`src/rtl/score_display_driver.sv`:
```
// ----------------------------------------------------------------------------
// score_display_driver
//
// Takes the BCD run-time score from the slow 1 Hz domain and resynchronises it
// into clk. Keeps a best-score register that updates at game over, and drives a
// 4-digit multiplexed, active-low 7-segment display. The display shows either
// the live score or the best score. The display blinks after a new record
// until game over clears.
//
// Optional feature macro: SCORE_LZB_EN
//   defined   -> leading-zero blanking (0000 shows "0")
//   undefined -> all four digits are always shown (0000 shows "0000")
//
// Ports
//   clk        : system clock, single domain for all state
//   reset_n    : asynchronous active-low reset
//   score      : four BCD digits, [15:12] most significant, from the 1 Hz domain
//   gameover   : level, asynchronous, high while the game is over
//   show_best  : 1 shows best, 0 shows the live score snapshot
//   clear_best : one-clk pulse, zeroes best and new_record
//   an         : digit enables, active low, an[0] = least significant digit
//   seg        : {dp,g,f,e,d,c,b,a}, active low
//   best       : best score (BCD)
//   new_record : set when the last game over beat best
// ----------------------------------------------------------------------------
module score_display_driver #(
    parameter int SCAN_DIV  = 100000,
    parameter int BLINK_DIV = 125
) (
    input  logic        clk,
    input  logic        reset_n,
    input  logic [15:0] score,
    input  logic        gameover,
    input  logic        show_best,
    input  logic        clear_best,
    output logic [3:0]  an,
    output logic [7:0]  seg,
    output logic [15:0] best,
    output logic        new_record
);

    localparam int PW = (SCAN_DIV > 1) ? $clog2(SCAN_DIV) : 1;
    localparam int FW = $clog2(BLINK_DIV + 1);
    localparam logic [PW-1:0] PRESC_LAST = PW'(SCAN_DIV - 1);
    localparam logic [FW-1:0] FRAME_LAST = FW'(BLINK_DIV - 1);

    // Active-low segment pattern for one nibble; A-F show a dash.
    function automatic logic [7:0] f_seg7(input logic [3:0] n);
        logic [7:0] s;
        case (n)
            4'h0:    s = 8'hC0;
            4'h1:    s = 8'hF9;
            4'h2:    s = 8'hA4;
            4'h3:    s = 8'hB0;
            4'h4:    s = 8'h99;
            4'h5:    s = 8'h92;
            4'h6:    s = 8'h82;
            4'h7:    s = 8'hF8;
            4'h8:    s = 8'h80;
            4'h9:    s = 8'h90;
            default: s = 8'hBF;
        endcase
        return s;
    endfunction

    logic [15:0]   r_s1, r_s2, r_snap, r_best;
    logic          r_g1, r_g2, r_g3, r_new_record;
    logic [PW-1:0] r_presc;
    logic [1:0]    r_digit;
    logic [FW-1:0] r_frame;
    logic          r_blink;
    logic [3:0]    r_an;
    logic [7:0]    r_seg;

    logic          w_rise, w_tc, w_lz, w_blank, w_dp_on;
    logic [15:0]   w_src;
    logic [3:0]    w_nib, w_an_dig, w_an_nxt;
    logic [7:0]    w_seg_raw, w_seg_nxt;

    assign w_rise     = r_g2 & ~r_g3;
    assign w_tc       = (r_presc == PRESC_LAST);
    assign an         = r_an;
    assign seg        = r_seg;
    assign best       = r_best;
    assign new_record = r_new_record;

    // Score and gameover synchronisers; snap only loads when two samples agree,
    // so a torn multi-bit transition is never captured.
    always_ff @(posedge clk or negedge reset_n) begin
        if (!reset_n) begin
            r_s1   <= 16'h0000;
            r_s2   <= 16'h0000;
            r_snap <= 16'h0000;
            r_g1   <= 1'b0;
            r_g2   <= 1'b0;
            r_g3   <= 1'b0;
        end else begin
            r_s1 <= score;
            r_s2 <= r_s1;
            if (r_s1 == r_s2) begin
                r_snap <= r_s2;
            end
            r_g1 <= gameover;
            r_g2 <= r_g1;
            r_g3 <= r_g2;
        end
    end

    // Best-score tracking. clear_best beats a simultaneous game-over event.
    // new_record drops on the same edge that takes g2 low (g1 already low).
    always_ff @(posedge clk or negedge reset_n) begin
        if (!reset_n) begin
            r_best       <= 16'h0000;
            r_new_record <= 1'b0;
        end else if (clear_best) begin
            r_best       <= 16'h0000;
            r_new_record <= 1'b0;
        end else if (w_rise) begin
            if (r_snap > r_best) begin
                r_best       <= r_snap;
                r_new_record <= 1'b1;
            end
        end else if (!r_g1) begin
            r_new_record <= 1'b0;
        end
    end

    // Scan timing: prescaler -> digit slot -> frame count -> blink phase.
    always_ff @(posedge clk or negedge reset_n) begin
        if (!reset_n) begin
            r_presc <= '0;
            r_digit <= 2'd0;
            r_frame <= '0;
            r_blink <= 1'b0;
        end else if (w_tc) begin
            r_presc <= '0;
            r_digit <= r_digit + 2'd1;
            if (r_digit == 2'd3) begin
                if (r_frame == FRAME_LAST) begin
                    r_frame <= '0;
                    r_blink <= ~r_blink;
                end else begin
                    r_frame <= r_frame + FW'(1);
                end
            end
        end else begin
            r_presc <= r_presc + PW'(1);
        end
    end

    // Next slot contents for the current digit: source select, nibble pick,
    // decode, dp, leading-zero and blink blanking.
    always_comb begin
        w_src    = show_best ? r_best : r_snap;
        w_nib    = 4'h0;
        w_an_dig = 4'hF;
        w_lz     = 1'b0;
        case (r_digit)
            2'd0: begin
                w_nib    = w_src[3:0];
                w_an_dig = 4'b1110;
            end
            2'd1: begin
                w_nib    = w_src[7:4];
                w_an_dig = 4'b1101;
`ifdef SCORE_LZB_EN
                w_lz     = (w_src[15:4] == 12'h000);
`endif
            end
            2'd2: begin
                w_nib    = w_src[11:8];
                w_an_dig = 4'b1011;
`ifdef SCORE_LZB_EN
                w_lz     = (w_src[15:8] == 8'h00);
`endif
            end
            2'd3: begin
                w_nib    = w_src[15:12];
                w_an_dig = 4'b0111;
`ifdef SCORE_LZB_EN
                w_lz     = (w_src[15:12] == 4'h0);
`endif
            end
            default: begin
                w_nib    = 4'h0;
                w_an_dig = 4'hF;
                w_lz     = 1'b0;
            end
        endcase
        w_dp_on   = show_best & (r_digit == 2'd0);
        w_seg_raw = f_seg7(w_nib);
        w_blank   = w_lz | (r_new_record & r_blink);
        if (w_blank) begin
            w_an_nxt  = 4'hF;
            w_seg_nxt = 8'hFF;
        end else begin
            w_an_nxt  = w_an_dig;
            w_seg_nxt = {w_seg_raw[7] & ~w_dp_on, w_seg_raw[6:0]};
        end
    end

    // Display registers load the slot for the current digit at terminal count,
    // so a mid-slot source change only shows at the next boundary.
    always_ff @(posedge clk or negedge reset_n) begin
        if (!reset_n) begin
            r_an  <= 4'hF;
            r_seg <= 8'hFF;
        end else if (w_tc) begin
            r_an  <= w_an_nxt;
            r_seg <= w_seg_nxt;
        end
    end

endmodule
```
`config.mk`:
```
export PLATFORM = ihp-sg13g2
export DESIGN_NAME = score_display_driver
export DESIGN_NICKNAME = d
export VERILOG_FILES = /design/src/rtl/score_display_driver.sv
export SDC_FILE = /design/constraint.sdc
export NUM_CORES = 1
export LEC_CHECK = 0
export BUFFER_PORTS_ARGS = -buffer_cell sg13g2_buf_2
export CAP_MARGIN = 30
export CELL_PAD_IN_SITES_DETAIL_PLACEMENT = 2
export CELL_PAD_IN_SITES_GLOBAL_PLACEMENT = 2
export CORE_ASPECT_RATIO = 1.4
export CORE_MARGIN = 20
export CORE_UTILIZATION = 24
export CTS_CLUSTER_SIZE = 5
export DETAILED_ROUTE_END_ITERATION = 16
export GPL_TIMING_DRIVEN = 0
export PLACE_DENSITY_LB_ADDON = 0.1
export SLEW_MARGIN = 30
export SYNTH_ARGS = -nofsm -noshare
export SYNTH_HDL_FRONTEND = slang
export SYNTH_SLANG_ARGS = --single-unit
```
`constraint.sdc`:
```
create_clock -name clk -period 2.1 [get_ports clk]
set_input_delay 0.105 -clock clk [delete_from_list [all_inputs] [get_ports clk]]
set_output_delay 0.105 -clock clk [all_outputs]
set_load 0.005 [all_outputs]
```
==> results.sh, run 1 <==
export IMPL_leakagePower_nw=1830
export IMPL_grtUsageTotal_pct=5.78
export IMPL_rr_worst_depth=10
export IMPL_holdPathStages=4
export IMPL_mostFrequentLayoutCells="dfrbpq_1 (106), buf_2 (60), buf_1 (59)"
export IMPL_synthesis_area_um2=9870
export IMPL_vdd_drop_max_uv=18700
export IMPL_max_freq_ghz=0.521
export IMPL_end_kind="register"
export IMPL_die_area_um2=59200
export IMPL_htree_levels=4
export IMPL_p_per_area_nw_per_um2=399
export IMPL_crit_chain="nand2b_1 > a221oi_1 > nor3_1 > o21ai_1 > a221oi_1 > buf_2 > buf_1 > buf_1 > nand3b_1 > nand4_1"
export IMPL_die_w_um=211
export IMPL_fin_setup_tns_ns=0
export IMPL_grt_pass1_vias=4729
export IMPL_syn2layout_area_growth_pct=18.5
export IMPL_nWellTaps=0
export IMPL_synth_distinct_cells=34
export IMPL_fin_crit_sh_pct=91.5
export IMPL_finalNetCount=688
export IMPL_slowest_delay_ns=0.28
export IMPL_failed_checks="max-fanout violations"
export IMPL_clkPwrFrac_pct=38.2
export IMPL_cp_arrival_ns=2.06
export IMPL_rsz0062_at_grt="no"
export IMPL_clock_skew_ns=0.00762
export IMPL_path_clk_slew_ns=0.03
export IMPL_comb_power_share_pct=2.8
export IMPL_core_area_um2=40000
export IMPL_fin_total_pwr_w=0.00466
export IMPL_crit_required_ns=2.24
export IMPL_totalWireLength_um=25200
export IMPL_antenna_found_initial=0
export IMPL_hp_class="primary input to register"
export IMPL_cts_buffers=17
export IMPL_crit_path_start_kind="register"
export IMPL_fp_row_count=62
export IMPL_drv_fanout=1
export IMPL_worstSetupPathType="register to register"
export IMPL_io_buffer_count=47
export IMPL_synth_seq_cells=107
export IMPL_worst_pin_slew_ns=0.402
export IMPL_final_common_cell="dfrbpq_1"
export IMPL_fill_cells=2751
export IMPL_maxCapViolCount=0
export IMPL_dpl_cell_area_um2=10600
export IMPL_cp_slowest_cell="dfrbpq_1"
export IMPL_initial_utilization_pct=24.6
export IMPL_gp_congestion=0.484
export IMPL_num_vias=4345
export IMPL_hpwl_um=19700
export IMPL_avgSynthCellArea_um2=18.2
export IMPL_numClockSinks=107
export IMPL_grt_pass1_wl_um=37100
export IMPL_status="finished with violations"
export IMPL_avgViaCountPerCell=6.49
export IMPL_yosysSeqAreaShare_pct=53.1
export IMPL_internal_power_w=0.00395
export IMPL_hold_viol=0
export IMPL_final_area_um2=11700
export IMPL_antenna_cells=0
export IMPL_gr_total_overflow=0
export IMPL_root_buffer="buf_8"
export IMPL_fin_crit_ns=1.92
export IMPL_setup_violations=0
export IMPL_drive_gt1_share_pct=14.2
export IMPL_finalMaxSlewViolations=0
export IMPL_clkLatencyLatePin_ns=0.30
export IMPL_die_h_um=280
export IMPL_slew_headroom_pct=84.0
export IMPL_critPathMaxFanout=8
export IMPL_ys_flop_type="dfrbpq_1"
export IMPL_pwr_share_seq_pct=59.0
export IMPL_drcViolationCount=0
export IMPL_switchingPower_w=0.000709
export IMPL_drtIter0Drc=178
export IMPL_ant_nets=0
export IMPL_switching_share_pct=15.2
export IMPL_routedWlPerCell_um=37.6
export IMPL_yosys_warnings=1
export IMPL_cts_tree="built"
export IMPL_ios=50
export IMPL_clk_path_buf_depth=2
export IMPL_syn_nets=562
export IMPL_grt_max_degree=17
export IMPL_postSynthCellCount=541
export IMPL_drt_pre_antenna_iters=4
export IMPL_fin_hold_ws_ns=0.176
area by class of cell:
cell class,count,area (µm²),area share [%]
Sequential cell,107,5240,44.8
Multi-Input combinational cell,366,4100,35.0
Timing Repair Buffer,107,1040,8.88
Clock buffer,17,749,6.41
Buffer,39,377,3.23
Inverter,29,160,1.37
Clock inverter,5,27.2,0.233
sequential cells by signal (all words and copies together), names as in the netlist, 4 cells and up:
register,cells
r_presc,17
best,16
r_s1,16
r_s2,16
r_snap,16
seg,8
r_frame,7
an,4
metrics by stage:
stage               std cells  utilization (%)  worst slack (ns)
floorplan                 541                -             0.642
global placement          588             25.7             0.244
detailed placement        628             26.4            0.0641
CTS                       668             29.1            0.0197
global route              670             29.2            0.0132
finish                    670             29.2             0.180
power by group through the flow:
stage                     Sequential (W)  Clock [W]  Combinational [W]
final                            0.00275    0.00178           0.000133
after global routing             0.00275    0.00191           0.000145
after CTS                        0.00275    0.00184           0.000136
after detailed placement         0.00278          0           0.000115
after global placement           0.00278          0          0.0000992
after floorplan                  0.00277          0          0.0000464
repair_timing:
item                                   in CTS  in global routing
resized for setup                           0                  5
hold buffers                               18                  0
setup endpoints to repair                   0                 15
setup buffers                               0                  2
endpoints found under the hold margin      18                  0
final timing paths:
kind / start / endpoint / slack (ns)
min: clear_best / best[2] / 0.18
max: best[12] / best[6] / 0.18
max reg2reg: best[12] / best[6] / 0.18
max in group asynchronous: reset_n / r_s2[3] / 1.18
min in group asynchronous: reset_n / r_presc[9] / 0.22
min reg2reg: r_g1 / r_g2 / 0.21
worst max-delay path, delay by kind of cell, from the launching register on:
family,cells,cell delay [ns]
AOI/OAI and AO/OA,3,0.42
buffers and inverters,3,0.45
DFF,1,0.28
and+or+nand+nor,4,0.60
cell families (layout without fill, tap and decap cells):
| logic type | after synthesis | in the layout | share of synthesized area, % |
|---|---|---|---|
| AO/OA/AOI/OAI | 63 | 63 | 6.08 |
| XOR/XNOR | 49 | 49 | 7.21 |
| buffers and inverters | 68 | 197 | 5.39 |
| flip-flops | 107 | 107 | 53.1 |
| multiplexers | 23 | 23 | 5.85 |
| AND/OR/NAND/NOR | 231 | 231 | 22.4 |
cell usage after synthesis, drive strengths merged, types with 3 or more instances:
master | number | area share, %
nand4 | 24 | 2.6
xor2 | 19 | 2.8
a221oi | 4 | 0.59
and2 | 6 | 0.55
a21oi | 11 | 1.0
nand3b | 18 | 2.3
nand2b | 9 | 0.83
nand3 | 43 | 4.0
mux2 | 15 | 2.8
nor4 | 7 | 0.99
mux4 | 8 | 3.1
dfrbpq | 107 | 53
nor3 | 12 | 1.2
nor2 | 30 | 2.3
buf | 39 | 3.8
nor2b | 39 | 3.6
nand2 | 30 | 2.2
o21ai | 45 | 4.1
and4 | 7 | 1.1
or3 | 3 | 0.39
inv | 29 | 1.6
xnor2 | 30 | 4.4
per-layer routing:
metal / wire, µm / vias to the layer above / GRT usage [%]
Metal5: 0 / - / 0
Metal4: 727 / 0 / 0.370
Metal3: 9920 / 60 / 8.10
Metal2: 14500 / 2062 / 15.6
Metal1: - / 2223 / -
(Power assumes the default switching activity.)
==> run 2, diff against run 1 <==
--- a/config.mk
+++ b/config.mk
@@ -12,6 +12,7 @@
 export CORE_ASPECT_RATIO = 1.4
 export CORE_MARGIN = 20
 export CORE_UTILIZATION = 24
+export CTS_BUF_LIST = sg13g2_buf_4
 export CTS_CLUSTER_SIZE = 5
 export DETAILED_ROUTE_END_ITERATION = 16
 export GPL_TIMING_DRIVEN = 0
==> run 2 against run 1 <==
Against the previous run:
- the flow still finishes with violations (max-fanout violations)
- worst hold slack got worse by 0.011 ns
- first-iteration DRC count increased by 7.9%
- die area unchanged
- critical path depth rose by 1
- register-to-register slack improved by 0.07 ns
- utilization fell by 1.2 points
- cell area decreased by 4.2%
- sequential cell count is the same
- critical endpoint unchanged
- highest routed layer unchanged
==> results.sh, run 2 (synthesized netlist as in run 1, its figures left out) <==
export IMPL_largest_register="r_presc"
export IMPL_routedWlPerCell_um=37.3
export IMPL_final_common_cell="dfrbpq_1"
export IMPL_htree_levels=4
export IMPL_grt_max_degree=17
export IMPL_worst_pin_slew_ns=0.417
export IMPL_hpwl_um=19700
export IMPL_gp_congestion=0.484
export IMPL_root_buffer="buf_4"
export IMPL_path_clk_slew_ns=0.06
export IMPL_max_freq_ghz=0.540
export IMPL_initial_utilization_pct=24.6
export IMPL_drive_gt1_share_pct=14.5
export IMPL_largest_reg_flops=17
export IMPL_reg2reg_from="best[14]"
export IMPL_end_kind="register"
export IMPL_totalWireLength_um=25000
export IMPL_rsz0062_at_grt="no"
export IMPL_slowest_delay_ns=0.29
export IMPL_leakagePower_nw=1840
export IMPL_cp_arrival_ns=2.00
export IMPL_clock_skew_ns=0.0136
export IMPL_wl_metal3_um=9860
export IMPL_cp_slowest_cell="dfrbpq_1"
export IMPL_crit_chain="xor2_1 > nor4_2 > nand3_1 > buf_4 > nor3_1 > buf_4 > nor2_2 > buf_4 > buf_2 > nand3_1 > nand4_1"
export IMPL_fp_row_count=62
export IMPL_io_buffer_count=47
export IMPL_final_cells=670
export IMPL_grtUsageTotal_pct=5.77
export IMPL_failed_checks="max-fanout violations"
export IMPL_fin_crit_ns=1.85
export IMPL_fin_crit_sh_pct=88.1
export IMPL_p_per_area_nw_per_um2=326
export IMPL_cts_tree="built"
export IMPL_route_metal4_wl_um=1070
export IMPL_placed_cells=628
export IMPL_die_h_um=280
export IMPL_cts_buffers=17
export IMPL_critPathMaxFanout=8
export IMPL_die_w_um=211
export IMPL_syn2layout_area_growth_pct=13.5
export IMPL_drv_fanout=1
export IMPL_ios=50
export IMPL_maxCapViolCount=0
export IMPL_drt_pre_antenna_iters=4
export IMPL_num_vias=4323
export IMPL_cp_startpoint="best[14]"
export IMPL_grt_pass1_vias=4748
export IMPL_crit_path_frequent_cell="buf_4"
export IMPL_status="finished with violations"
export IMPL_setup_violations=0
export IMPL_fin_setup_tns_ns=0
export IMPL_die_area_um2=59200
export IMPL_numClockSinks=107
export IMPL_hold_viol=0
export IMPL_core_area_um2=40000
export IMPL_hp_class="primary input to register"
export IMPL_gr_total_overflow=0
export IMPL_ant_nets=0
export IMPL_clkLatencyLatePin_ns=0.31
export IMPL_wl_metal2_um=14100
export IMPL_vdd_drop_max_uv=3860
export IMPL_crit_path_start_kind="register"
export IMPL_drcViolationCount=0
export IMPL_crit_required_ns=2.25
export IMPL_slew_headroom_pct=83.4
export IMPL_utilization_pct=28.0
export IMPL_worstSetupPathType="register to register"
export IMPL_grt_pass1_wl_um=37100
export IMPL_drtIter0Drc=192
export IMPL_finalNetCount=688
export IMPL_min_delay_start="clear_best"
export IMPL_avgViaCountPerCell=6.45
export IMPL_mostFrequentLayoutCells="dfrbpq_1 (105), buf_2 (60), buf_1 (59)"
export IMPL_clk_path_buf_depth=2
export IMPL_antenna_found_initial=0
export IMPL_finalMaxSlewViolations=0
export IMPL_nWellTaps=0
export IMPL_antenna_cells=0
export IMPL_fin_hold_ws_ns=0.165
-- run 2: cell types whose count changed in the layout (fill, tap and decap cells not counted) --
cell,before,now
buf_8,3,2
dfrbpq_1,106,105
dfrbpq_2,1,2
buf_16,16,0
nor3_1,11,10
nor3_2,1,2
buf_4,7,24
-- run 2: cell type report --
cell class,instances,area (µm²)
buffer,39,377
clock buffer,17,247
clock inverter,5,27.2
fill,2793,28800
inverter,29,160
multi-input combinational,366,4100
sequential,107,5250
timing repair buffer,107,1040
-- run 2: path summary, 6_finish.rpt --
check	to	slack, ns	depth (start not counted)
worst max-delay path	best[6]	0.25	11
worst min register to register	r_g3	0.22	0
worst max register to register	best[6]	0.25	11
worst min-delay path	best[2]	0.17	4
max in group asynchronous	r_s2[0]	1.18	5
min in group asynchronous	r_presc[3]	0.22	2
-- run 2: what timing repair did --
item                                   CTS  global route
gates resized for setup                  0             7
endpoints found under the hold margin   18             0
setup buffers                            0             2
hold buffers                            18             0
setup endpoints to repair                0            15
-- run 2: where the power goes --
part	internal, W	switching (W)
clock network	0.000305	0.000474
logic	0.0000643	0.0000673
registers	0.00272	0.0000120
-- run 2: through the flow --
step	total power [W]	worst slack, ns	area, µm²
2_1_floorplan	0.00282	0.642	9870
3_3_place_gp	0.00288	0.244	10300
3_5_place_dp	0.00289	0.0641	10600
4_1_cts	0.00371	0.00320	11200
5_1_grt	0.00378	0.0351	11200
6_report	0.00365	0.250	11200
-- run 2: critical path: cells and delay by family (launching register included) --
kind          cells  cell delay, ns
simple gates      6            0.77
flops             1            0.29
buf+inv           4            0.52
xor+xnor          1            0.12
-- run 2: per-layer routing --
layer   track usage, %  vias to the layer above  share of wire (%)
Metal5               0                        -                  0
Metal4           0.393                        0                4.3
Metal3            8.08                       80                 39
Metal2            15.5                     2025                 56
Metal1               -                     2218                  -
